### src/rtl/fft_frame_feeder.sv
// fft_frame_feeder: slices an ADC sample stream into FFT frames
// and buffers the extended samples behind a valid/ready stream port.
module fft_frame_feeder #(
    parameter int DATA_W     = 8,
    parameter int OUT_W      = 32,
    parameter int FRAME_LEN  = 256,
    parameter int FIFO_DEPTH = 16,
    parameter int SIGNED     = 0
) (
    input  logic              fft_clk,
    input  logic              rst,
    input  logic              en,
    input  logic              mode,
    input  logic              start,
    input  logic [DATA_W-1:0] ad_data_in,
    input  logic              ad_valid,
    output logic              m_tvalid,
    input  logic              m_tready,
    output logic [OUT_W-1:0]  m_tdata,
    output logic              m_tlast,
    output logic              busy,
    output logic              frame_done,
    output logic              overflow,
    output logic [15:0]       frame_cnt
);

    localparam int AW = $clog2(FIFO_DEPTH);
    localparam int IW = $clog2(FRAME_LEN);
    localparam logic [IW-1:0] IDX_LAST = IW'(FRAME_LEN - 1);
    localparam logic [AW:0]   CNT_FULL = (AW + 1)'(FIFO_DEPTH);

    typedef enum logic [1:0] {
        IDLE,
        FILL,
        DRAIN
    } state_t;

    state_t           state_q, state_d;
    logic [IW-1:0]    idx_q, idx_d;
    logic [AW-1:0]    wr_ptr_q, wr_ptr_d;
    logic [AW-1:0]    rd_ptr_q, rd_ptr_d;
    logic [AW:0]      count_q, count_d;
    logic             ovf_q, ovf_d;
    logic [15:0]      frames_q, frames_d;
    logic [OUT_W:0]   mem_q [FIFO_DEPTH];

    logic [OUT_W-1:0] ext_data;
    logic [OUT_W:0]   head;
    logic             empty;
    logic             full;
    logic             pop;
    logic             push;
    logic             wr_last;

    assign head    = mem_q[rd_ptr_q];
    assign empty   = (count_q == '0);
    assign full    = (count_q == CNT_FULL);
    assign pop     = !rst && !empty && m_tready;
    assign wr_last = (idx_q == IDX_LAST);

    // Widen the sample: zero fill, or replicate the sign bit when SIGNED.
    always_comb begin
        ext_data = '0;
        if (SIGNED != 0 && ad_data_in[DATA_W-1]) begin
            ext_data = '1;
        end
        ext_data[DATA_W-1:0] = ad_data_in;
    end

    // Framing FSM, sample index, overflow flag and frame counter.
    always_comb begin
        state_d  = state_q;
        idx_d    = idx_q;
        ovf_d    = ovf_q;
        frames_d = frames_q;
        push     = 1'b0;
        if (pop && head[OUT_W]) begin
            frames_d = frames_q + 16'd1;
        end
        unique case (state_q)
            IDLE: begin
                if (en && (!mode || start)) begin
                    state_d = FILL;
                    idx_d   = '0;
                end
            end
            FILL: begin
                if (en && ad_valid) begin
                    if (full && !pop) begin
                        ovf_d = 1'b1;
                    end else begin
                        push = 1'b1;
                        if (wr_last) begin
                            idx_d = '0;
                            if (mode) begin
                                state_d = DRAIN;
                            end
                        end else begin
                            idx_d = idx_q + 1'b1;
                        end
                    end
                end
            end
            DRAIN: begin
                if (pop && head[OUT_W]) begin
                    state_d = IDLE;
                end
            end
            default: state_d = IDLE;
        endcase
        if (!en) begin
            state_d = IDLE;
            idx_d   = '0;
        end
    end

    // FIFO pointer bookkeeping; dropping en flushes the buffer.
    always_comb begin
        wr_ptr_d = wr_ptr_q + AW'(push);
        rd_ptr_d = rd_ptr_q + AW'(pop);
        count_d  = count_q + (AW + 1)'(push) - (AW + 1)'(pop);
        if (!en) begin
            wr_ptr_d = '0;
            rd_ptr_d = '0;
            count_d  = '0;
        end
    end

    // Control state registers with synchronous reset.
    always_ff @(posedge fft_clk) begin
        if (rst) begin
            state_q  <= IDLE;
            idx_q    <= '0;
            wr_ptr_q <= '0;
            rd_ptr_q <= '0;
            count_q  <= '0;
            ovf_q    <= 1'b0;
            frames_q <= '0;
        end else begin
            state_q  <= state_d;
            idx_q    <= idx_d;
            wr_ptr_q <= wr_ptr_d;
            rd_ptr_q <= rd_ptr_d;
            count_q  <= count_d;
            ovf_q    <= ovf_d;
            frames_q <= frames_d;
        end
    end

    // Buffer storage; an entry carries {last, extended sample}.
    always_ff @(posedge fft_clk) begin
        if (push) begin
            mem_q[wr_ptr_q] <= {wr_last, ext_data};
        end
    end

    assign m_tvalid   = !rst && !empty;
    assign m_tdata    = m_tvalid ? head[OUT_W-1:0] : '0;
    assign m_tlast    = m_tvalid && head[OUT_W];
    assign busy       = !rst && (state_q != IDLE);
    assign frame_done = pop && head[OUT_W];
    assign overflow   = !rst && ovf_q;
    assign frame_cnt  = rst ? 16'd0 : frames_q;

endmodule

### config.mk
export PLATFORM = asap7
export DESIGN_NAME = fft_frame_feeder
export DESIGN_NICKNAME = d
export VERILOG_FILES = /design/src/rtl/fft_frame_feeder.sv
export SDC_FILE = /design/constraint.sdc
export NUM_CORES = 1
export LEC_CHECK = 0
export ABC_AREA = 1
export BUFFER_PORTS_ARGS = -buffer_cell BUFx2_ASAP7_75t_R
export CORE_UTILIZATION = 35
export CORNER = BC
export DETAILED_ROUTE_END_ITERATION = 7
export PLACE_DENSITY = 0.6
export RECOVER_POWER = 25
export SLEW_MARGIN = 20
export SYNTH_ARGS = -nofsm -noshare
export SYNTH_HDL_FRONTEND = slang
export SYNTH_SLANG_ARGS = --single-unit
### constraint.sdc
# times in ps, capacitances in fF
create_clock -name fft_clk -period 260 [get_ports fft_clk]
set_clock_uncertainty 10 [all_clocks]
set_input_delay 13 -clock fft_clk [delete_from_list [all_inputs] [get_ports fft_clk]]
set_output_delay 13 -clock fft_clk [all_outputs]
set_load 3 [all_outputs]
==> flow_summary.toml, run 1 <==
[status]
outcome = "finished, violations left"
violations_in_the_final_reports = "negative setup slack"

[timing]
final_critical_path_setup_slack_ps = -25.57
post-route-min-period_ps = 285.6
unrepaired_setup_endpoints_after_global_routing = "true"
setup_viol = 21
slew_violations = 0
hold_slack_ps = 4.314
timing.final.crit_share_pct = 109.8
timing.slew.headroom_pct = 61.83
worstMarginPinSlew_ps = 122.1
achievable-frequency_ghz = 3.502
final-hold-violation-count = 0

[synth]
synth_most_common_cell = "AO21x1_ASAP7_75t_R"
synth_largest_area_cell = "DFFHQNx1_ASAP7_75t_R"
synth_common_cells = "AO21x1_ASAP7_75t_R (218), DFFHQNx1_ASAP7_75t_R (184), NOR2x1_ASAP7_75t_R (127)"
ys_ff_latch = 184
synth_top_area_share_pct = 37.48
post_synth.cell_area_avg_um2 = 0.1225
synth-warning-count = 1
syn-instance-count = 1169
synth_area_leaders = "DFFHQNx1_ASAP7_75t_R (37%), AO21x1_ASAP7_75t_R (13%), OA21x2_ASAP7_75t_R (8.9%), NOR2x1_ASAP7_75t_R (7.8%), NAND2x1_ASAP7_75t_R (6.4%)"
synth_cell_type_count = 32
syn_area_um2 = 143.1
synth_sequential_area_ratio_pct = 37.48
ys_dominant_reg_cell = "DFFHQNx1_ASAP7_75t_R"
post_synthesis_async_set_or_reset_flop_share_pct = 0

[place]
place.gp.congestion = 0.5414
detailed_place_hpwl_um = 2068
placedInstanceArea_um2 = 150.6
dp.cells = 1343
port-buffer-count = 43

[layout]
register_area_um2 = 53.68
antennaDiodeCount = 0
fill_cells = 1960
area_taken_by_multi_input_logic_gates_um2 = 78.53
layout.cell_area.non_filler_um2 = 165.9
nets = 1311
final-instance-count-excl-fill = 1455
share_of_post_route_cells_with_drive_strength_above_1_pct = 30.30
layout.core_utilization_pct = 41.11
area_growth_syn_to_layout_pct = 15.88

[route]
first_pass_iters = 4
detailroute.via_count = 10590
drt-total-wl_um = 3487
antenna_left = 0
routed_wire_length_per_instance_um = 2.397
drc = 0
routed_via_density = 7.280
drt_iter0_markers = 226

[power_and_ir_drop]
peakVddDrop_v = 0.004699
finalPower_w = 0.002261
power_density_nw_per_um2 = 13630
power.leakage_nw = 120.0

[worst_setup_path]
timing.rr.start = "count_q[0]"
cp.arrival_ps = 263
r2r_cells = 11
crit_path_start_kind = "flip-flop"
reg2reg_setup_slack_ps = -6
cp.required_ps = 237
worstReg2RegEnd = "mem_q[15][4]"
timing.critical_path.to_type = "output port"
crit_fanout = 35
setup.worst_path.class = "reg -> out"

[clocking]
number_of_buffers_inserted_during_clock_tree_synthesis = 17
clk_path_buf_depth = 2
number_of_sinks_handled_by_clock_tree_synthesis = 184
worst_setup_hold_path_clk_slew_ps = 14
cts_htree_levels = 4
worstSkewPairLatency_ps = 67
clock-root-buffer = "BUFx4_ASAP7_75t_R"
tritoncts = "built"

[flow_run]
timing.max_cap.violations = 0

[die]
dieHeight_um = 22.22
floorplan.die.width_um = 22.22
die-area_um2 = 493.9
floorplan.core_area_um2 = 403.5
placementRows = 74
initial_utilization_pct = 35.47
i_o_pin_total = 68

[hold_path]
holdPathStages = 7
hold_path_class = "in -> reg"
holdCritStartpoint = "ad_valid"
hold-path-endpoint = "ovf_q"

[global_route]
grt.total_usage_pct = 8.600
grt_overflow_total = 0
first_global_vias = 9622
grt_first_pass_wirelength_um = 5217
grt_max_degree = 37
## where the power goes
group	total, W	leakage [nW]	switching [W]	internal [W]
logic	0.000194	90.2	0.000101	0.0000928
clock network	0.000963	5.04	0.000468	0.000495
registers	0.00110	24.8	0.0000107	0.00109
total	0.00226	120	0.000580	0.00168
## kinds of logic (layout without fill, tap and decap cells)
family | Yosys count | after routing | share of synthesized area [%]
DFF | 184 | 184 | 37.48
and+or+nand+nor | 349 | 349 | 22.34
AOI/OAI and AO/OA | 440 | 440 | 30.18
buffers and inverters | 178 | 293 | 8.036
adders and majority gates | 1 | 1 | 0.1426
other | 1 | 24 | 0.03056
xor gates and xnor gates | 16 | 16 | 1.793
## worst max path at each step
stage / endpoint / from / slack [ps]
global placement: count_q[4] / count_q[2] / 2
CTS: m_tdata[1] / rd_ptr_q[0] / -20
detailed placement: count_q[4] / count_q[1] / -5
global route: m_tdata[7] / rd_ptr_q[0] / -32
floorplan: count_q[4] / count_q[2] / -27
finish: m_tdata[7] / rd_ptr_q[1] / -26
## cell type report
type                            instances  share of cell area (%)
Tie cell                               24                  0.6329
Inverter                               73                   2.127
Timing Repair Buffer                  188                   10.97
Multi-Input combinational cell        806                   47.34
Clock inverter                         10                   1.336
Timing Repair inverter                  1                 0.05274
Tap cell                              148                   2.602
Clock buffer                           21                   2.575
Sequential cell                       184                   32.36
## flip-flops by register name (all words and copies together), names as in the netlist
signal	flops
rd_ptr_q	4
state_q	2
wr_ptr_q	4
ovf_q	1
frames_q	16
idx_q	8
count_q	5
mem_q	144
## metal layers
layer	part of all wire, %	routed length [um]	GRT usage [%]	vias to the layer above
M3	49	1712	17.53	586
M7	0	0	0	-
M5	1.7	61	1.836	0
M6	0	0	0	0
M4	11	372	2.364	63
M1	-	-	-	4111
M2	38	1341	20.06	5833
## stage by stage
step | setup slack (ps) | setup TNS [ps]
2_1_floorplan | -26.91 | -450.9
3_3_place_gp | 1.654 | 0
3_5_place_dp | -5.224 | -5.224
4_1_cts | -19.70 | -177.3
5_1_grt | -32.47 | -495.0
6_report | -25.57 | -241.0
## critical path, cell delays in order, from the launching register on
cell and delay, ps:
DFFHQNx1_ASAP7_75t_R 46, BUFx6f_ASAP7_75t_R 22, AO21x1_ASAP7_75t_R 26, AO21x1_ASAP7_75t_R 19
AO21x1_ASAP7_75t_R 18, AO21x1_ASAP7_75t_R 17, AOI21x1_ASAP7_75t_R 9, BUFx3_ASAP7_75t_R 18
## what timing repair did
item / 4_1_cts / 5_1_grt
setup buffers: 10 / 7
hold buffers: 54 / 0
endpoints found under the setup margin: 11 / 44
resized for setup: 52 / 11
pin swaps: 14 / 20
gates cloned: 11 / 1
endpoints found under the hold margin: 104 / 0
## cell usage in the layout, fill, tap and decap left out, types with 3 or more instances in the layout
master	instances
AOI21x1_ASAP7_75t_R	52
BUFx10_ASAP7_75t_R	16
BUFx6f_ASAP7_75t_R	21
TIELOx1_ASAP7_75t_R	24
CKINVDCx5p33_ASAP7_75t_R	3
AND2x2_ASAP7_75t_R	7
INVx1_ASAP7_75t_R	63
AO21x1_ASAP7_75t_R	218
BUFx2_ASAP7_75t_R	94
INVx2_ASAP7_75t_R	3
NAND2x1_ASAP7_75t_R	103
AND3x1_ASAP7_75t_R	83
BUFx3_ASAP7_75t_R	57
OA21x2_ASAP7_75t_R	125
XOR2x2_ASAP7_75t_R	14
BUFx12f_ASAP7_75t_R	10
INVx3_ASAP7_75t_R	6
OAI21x1_ASAP7_75t_R	43
BUFx4_ASAP7_75t_R	3
NAND3x2_ASAP7_75t_R	5
OR4x1_ASAP7_75t_R	5
NAND2x2_ASAP7_75t_R	5
NOR2x2_ASAP7_75t_R	3
NOR2x1_ASAP7_75t_R	127
BUFx4f_ASAP7_75t_R	6
DFFHQNx1_ASAP7_75t_R	182
AND4x1_ASAP7_75t_R	3
Note: power is estimated with default switching activity, not from simulation.
==> inputs of run 2 (changes only) <==
Settings changed: CORE_ASPECT_RATIO set to 1.25, CORE_MARGIN set to 1.2, CTS_CLUSTER_SIZE set to 16.
==> run 2 against run 1 <==
  * The flow still finishes with violations (negative setup slack)
  * Fmax up 1.6%
  * Register-to-register slack better by 4 ps
  * Critical path depth up 2
  * Cell area up 1.7%
  * Routed wire length down 4.8%
  * Worst setup slack better by 4.4 ps
  * Sequential cell count unchanged
  * Global-route usage down 0.73 points
  * Largest cell class unchanged
==> flow_summary.toml, run 2 (synthesized netlist as in run 1, its figures left out) <==
[route]
detailroute.via_count = 10340
drt_iter0_markers = 153
routed_via_density = 7.021
first_pass_iters = 4
drc = 0
routed_wire_length_per_instance_um = 2.254
drt-total-wl_um = 3318
antenna_left = 0

[timing]
final_critical_path_setup_slack_ps = -21.14
worstMarginPinSlew_ps = 142.2
final-hold-violation-count = 0
setup_viol = 19
timing.slew.headroom_pct = 55.57
slew_violations = 0
unrepaired_setup_endpoints_after_global_routing = "true"
post-route-min-period_ps = 281.1
hold_slack_ps = 3.020
timing.final.crit_share_pct = 108.1
setup_total_negative_slack_ps = -190.4
achievable-frequency_ghz = 3.557

[status]
violations_in_the_final_reports = "negative setup slack"
outcome = "finished, violations left"

[worst_setup_path]
cp.arrival_ps = 258
setup.worst_path.class = "reg -> out"
crit_fanout = 5
crit_path_start_kind = "flip-flop"
cp.required_ps = 237
timing.critical_path.to_type = "output port"

[global_route]
grt-busiest-layer = "M2"
grt_first_pass_wirelength_um = 5062
grt_max_degree = 37
grtUsagem2_pct = 17.56
grt.total_usage_pct = 7.875
globalRoutem3Util_pct = 16.96
use_m4_pct = 1.749
grt_overflow_total = 0
first_global_vias = 9546

[place]
detailed_place_hpwl_um = 2162
place.gp.congestion = 0.5526
port-buffer-count = 43

[clocking]
tritoncts = "built"
number_of_sinks_handled_by_clock_tree_synthesis = 184
worst_setup_hold_path_clk_slew_ps = 12
worstSkewPairLatency_ps = 61
clock-root-buffer = "BUFx8_ASAP7_75t_R"
number_of_buffers_inserted_during_clock_tree_synthesis = 17
cts_htree_levels = 4
clk_path_buf_depth = 2

[layout]
share_of_post_route_cells_with_drive_strength_above_1_pct = 30.32
layout_commonest_cell = "AO21x1_ASAP7_75t_R"
largest_reg_flops = 144
most-common-layout-cells = "AO21x1_ASAP7_75t_R (218), DFFHQNx1_ASAP7_75t_R (182), NOR2x1_ASAP7_75t_R (126)"
area_growth_syn_to_layout_pct = 17.85
largest-register = "mem_q"
nets = 1310
antennaDiodeCount = 0
top_regs = "mem_q (144), frames_q (16), idx_q (8)"

[die]
i_o_pin_total = 68
die-area_um2 = 512.4
floorplan.die.width_um = 20.49
dieHeight_um = 25.01
floorplan.core_area_um2 = 404.2
initial_utilization_pct = 35.42
placementRows = 83

[power_and_ir_drop]
power_density_nw_per_um2 = 15310
power.leakage_nw = 123.3
peakVddDrop_v = 0.006885

[flow_run]
timing.max_cap.violations = 0

[hold_path]
hold_path_class = "in -> reg"
run 2: timing repair:
| item | 4_1_cts | 5_1_grt |
|---|---|---|
| setup endpoints to repair | 11 | 50 |
| resized for setup | 58 | 13 |
| hold buffers | 53 | 0 |
| hold endpoints to repair | 96 | 0 |
| pin swaps | 13 | 20 |
| setup buffers | 9 | 6 |
| cloned | 11 | 1 |
run 2: path summary, 6_finish.rpt:
kind	from	endpoint	slack (ps)	cells past startpoint
max reg2reg	count_q[0]	mem_q[1][8]	-3	11
min	m_tready	wr_ptr_q[1]	3	6
min reg2reg	idx_q[2]	idx_q[2]	32	1
max	rd_ptr_q[0]	m_tdata[1]	-21	9
run 2: layout make-up:
cell class	instances	area, um2
clock inverters	11	2.420
multi-input cells	806	78.44
repair buffers	187	18.25
repair inverters	1	0.05832
inverters	73	3.528
flip-flops and latches	184	53.68
fillers	1995	235.5
clock buffers	20	6.415
tie cells	24	1.050
well taps	166	4.841
run 2: metrics by stage:
step | total power (W) | setup slack, ps | instance area, um2 | utilization (%) | std cells
after floorplan | 0.001295 | -26.91 | 145.2 | - | 1192
after global placement | 0.001313 | 2.924 | 151.6 | 37.51 | 1362
after detailed placement | 0.001314 | -1.628 | 151.6 | 37.51 | 1362
after CTS | 0.002597 | -19.73 | 168.1 | 41.59 | 1466
after global routing | 0.002636 | -30.50 | 168.7 | 41.74 | 1472
final | 0.002583 | -21.14 | 168.7 | 41.74 | 1472
run 2: routing by layer:
layer  up-vias  routed length, um
M7           -                  0
M6           0                  0
M5           0                 60
M4          41                223
M3         425               1724
M2        5758               1311
M1        4111                  -
run 2: critical path, cell delays in order, from the launching register on:
cell and delay, ps:
DFFHQNx2_ASAP7_75t_R 47, BUFx6f_ASAP7_75t_R 19, BUFx12f_ASAP7_75t_R 15, BUFx3_ASAP7_75t_R 16, AO21x1_ASAP7_75t_R 14, AO21x1_ASAP7_75t_R 16, AO21x1_ASAP7_75t_R 14, AO21x1_ASAP7_75t_R 19
AOI21x1_ASAP7_75t_R 14, BUFx3_ASAP7_75t_R 19
run 2: where the power goes:
part	switching, W	internal, W
Combinational	0.0000989	0.0000899
Clock	0.000531	0.000757
Sequential	0.0000110	0.00110
==> inputs of run 3 (changes only) <==
Settings changed: ABC_AREA 1 to 0, CTS_BUF_LIST set to BUFx8_ASAP7_75t_R.
==> run 3 against run 2 <==
  * The flow still finishes with violations (negative setup slack)
  * Worst hold slack worse by 0.40 ps
  * Sequential power up 5%
  * Count of clock-buffer cells in the layout down 1
  * Core utilization down 2.3 points
  * Cell area down 7.9%
  * Combinational power up 62%
==> flow_summary.toml, run 3 <==
[place]
port-buffer-count = 43
placedInstanceArea_um2 = 143.5
place.gp.congestion = 0.5418
pre_cts_ws_ps = 7.016
detailed_place_hpwl_um = 1779

[clocking]
worst_setup_hold_path_clk_slew_ps = 15
clock-root-buffer = "BUFx8_ASAP7_75t_R"
tritoncts = "built"
cts_htree_levels = 4
number_of_buffers_inserted_during_clock_tree_synthesis = 17
clk_path_buf_depth = 2
number_of_sinks_handled_by_clock_tree_synthesis = 184
worstSkewPairLatency_ps = 49

[worst_setup_path]
crit_start = "rd_ptr_q[0]"
setup.worst_path.class = "reg -> out"
cp.arrival_ps = 259
crit_fanout = 7
timing.rr.start = "rd_ptr_q[0]"
crit_path_start_kind = "flip-flop"
cp.required_ps = 237
timing.critical_path.to_type = "output port"

[synth]
synth_sequential_area_ratio_pct = 38.31
post_synthesis_async_set_or_reset_flop_share_pct = 0
syn-instance-count = 1099
synth_most_common_cell = "NAND2x1_ASAP7_75t_R"
synth-warning-count = 1
ys_ff_latch = 184
ys_dominant_reg_cell = "DFFHQNx1_ASAP7_75t_R"
post_synth.cell_area_avg_um2 = 0.1275
syn_area_um2 = 140.1
synth_top_area_share_pct = 38.31
synth_cell_type_count = 45
synth_common_cells = "NAND2x1_ASAP7_75t_R (215), DFFHQNx1_ASAP7_75t_R (184), OA21x2_ASAP7_75t_R (159)"
synth_area_leaders = "DFFHQNx1_ASAP7_75t_R (38%), NAND2x1_ASAP7_75t_R (13%), OA21x2_ASAP7_75t_R (12%), OA211x2_ASAP7_75t_R (5.7%), BUFx2_ASAP7_75t_R (3.5%)"
synth_largest_area_cell = "DFFHQNx1_ASAP7_75t_R"

[die]
floorplan.core_area_um2 = 394.5
die-area_um2 = 502.6
i_o_pin_total = 68
dieHeight_um = 24.77
initial_utilization_pct = 35.50
placementRows = 82
floorplan.die.width_um = 20.29

[route]
first_pass_iters = 4
routed_via_density = 6.922
drc = 0
drt-total-wl_um = 2793
antenna_left = 0
m3WireLength_um = 1334
wl_m2_um = 1254
drt_iter0_markers = 164
detailroute.via_count = 9352
routed_wire_length_per_instance_um = 2.067
dr_wl_m4_um = 139

[timing]
setup_viol = 23
achievable-frequency_ghz = 3.542
post-route-min-period_ps = 282.3
worstMarginPinSlew_ps = 86.64
final-hold-violation-count = 0
slew_violations = 0
setup_total_negative_slack_ps = -307.7
timing.slew.headroom_pct = 72.93
unrepaired_setup_endpoints_after_global_routing = "true"
final_critical_path_setup_slack_ps = -22.32
timing.final.crit_share_pct = 108.6

[power_and_ir_drop]
power_report.internal_total_w = 0.001650
total_switching_power_w = 0.0005769
power_density_nw_per_um2 = 14330
power.leakage_nw = 112.1
clock_share_of_power_pct = 34.1
seqPwrFrac_pct = 52.2
comb_power_share_pct = 13.8
finalPower_w = 0.002227
sw_frac_of_total_pct = 25.91
peakVddDrop_v = 0.004188

[global_route]
first_global_vias = 8495
grt.total_usage_pct = 6.807
grt_overflow_total = 0
grt_first_pass_wirelength_um = 4404
grt_max_degree = 34

[hold_path]
holdCritStartpoint = "ad_data_in[4]"
hold_path_class = "in -> reg"

[layout]
nets = 1191
area_growth_syn_to_layout_pct = 10.96
share_of_post_route_cells_with_drive_strength_above_1_pct = 40.10
antennaDiodeCount = 0
most-common-layout-cells = "NAND2x1_ASAP7_75t_R (211), DFFHQNx1_ASAP7_75t_R (181), OA21x2_ASAP7_75t_R (159)"
layout.cell_area.non_filler_um2 = 155.4
layout_commonest_cell = "NAND2x1_ASAP7_75t_R"
top_regs = "mem_q (144), frames_q (16), idx_q (8)"
largest-register = "mem_q"
largest_reg_flops = 144

[flow_run]
timing.max_cap.violations = 0

[status]
outcome = "finished, violations left"
violations_in_the_final_reports = "negative setup slack"
[run 3: cell types whose count changed in the layout (fill, tap and decap cells not counted), moves of 47 or more]
cell / previous run / this run
NAND2x1_ASAP7_75t_R: 101 / 211
NOR2x1_ASAP7_75t_R: 126 / 29
OR3x1_ASAP7_75t_R: 2 / 49
AND3x1_ASAP7_75t_R: 83 / 35
AO21x1_ASAP7_75t_R: 218 / 21
OA211x2_ASAP7_75t_R: 0 / 68
[run 3: timing repair]
| action | CTS | global route |
|---|---|---|
| hold buffers | 31 | 0 |
| setup buffers | 13 | 4 |
| resized for setup | 53 | 16 |
| gates cloned | 11 | 0 |
| pin swaps | 12 | 18 |
| hold endpoints to repair | 143 | 0 |
| setup endpoints to repair | 10 | 25 |
[run 3: critical path: stages (launching register included)]
cell                  delay (ps)
DFFHQNx3_ASAP7_75t_R          52
BUFx6f_ASAP7_75t_R            18
BUFx12f_ASAP7_75t_R           14
BUFx12f_ASAP7_75t_R           16
NAND2x1_ASAP7_75t_R            6
OA211x2_ASAP7_75t_R           26
OR3x1_ASAP7_75t_R             24
AND3x1_ASAP7_75t_R            14
OA21x2_ASAP7_75t_R            19
BUFx6f_ASAP7_75t_R            13
[run 3: layout make-up]
cell class / instances / area (um2)
fillers: 1960 / 239.1
well taps: 164 / 4.782
repair buffers: 143 / 14.65
flip-flops and latches: 184 / 53.71
tie cells: 24 / 1.050
multi-input cells: 701 / 72.33
inverters: 104 / 4.607
clock inverters: 12 / 0.9623
clock buffers: 19 / 3.324
[run 3: cells by family after synthesis]
| logic type | share of synthesized area, % |
|---|---|
| adders and majority gates | 0.1457 |
| AOI/OAI and AO/OA | 21.69 |
| other | 0.03123 |
| DFF | 38.31 |
| and+or+nand+nor | 27.56 |
| buffers and inverters | 11.23 |
| xor gates and xnor gates | 1.030 |
[run 3: worst paths after layout]
kind              cells after the start           end  slack, ps
hold reg to reg                       1         ovf_q         28
setup / recovery                      9    m_tdata[4]        -22
hold / removal                        3  mem_q[13][4]          3
setup reg to reg                     12  frames_q[11]        -16
[run 3: layer usage]
metal	GRT usage, %	part of all wire, %
M2	16.63	45
M3	13.35	48
M4	1.194	5.0
M5	1.983	2.3
M6	0	0
M7	0	0
[run 3: power by group through the flow]
stage / Sequential [W] / Clock, W / Combinational, W
after floorplan: 0.00119 / 0 / 0.000244
after global placement: 0.00120 / 0 / 0.000260
after detailed placement: 0.00120 / 0 / 0.000261
after CTS: 0.00116 / 0.000769 / 0.000306
after global routing: 0.00116 / 0.000800 / 0.000321
final: 0.00116 / 0.000759 / 0.000307
[run 3: per-stage QoR]
step,utilization [%],std cells,hold slack [ps]
final,39.39,1351,2.624
after global routing,39.39,1351,2.538
after CTS,39.37,1351,0.9403
after detailed placement,36.38,1265,23.68
after global placement,36.38,1265,23.42
after floorplan,-,1122,4.405
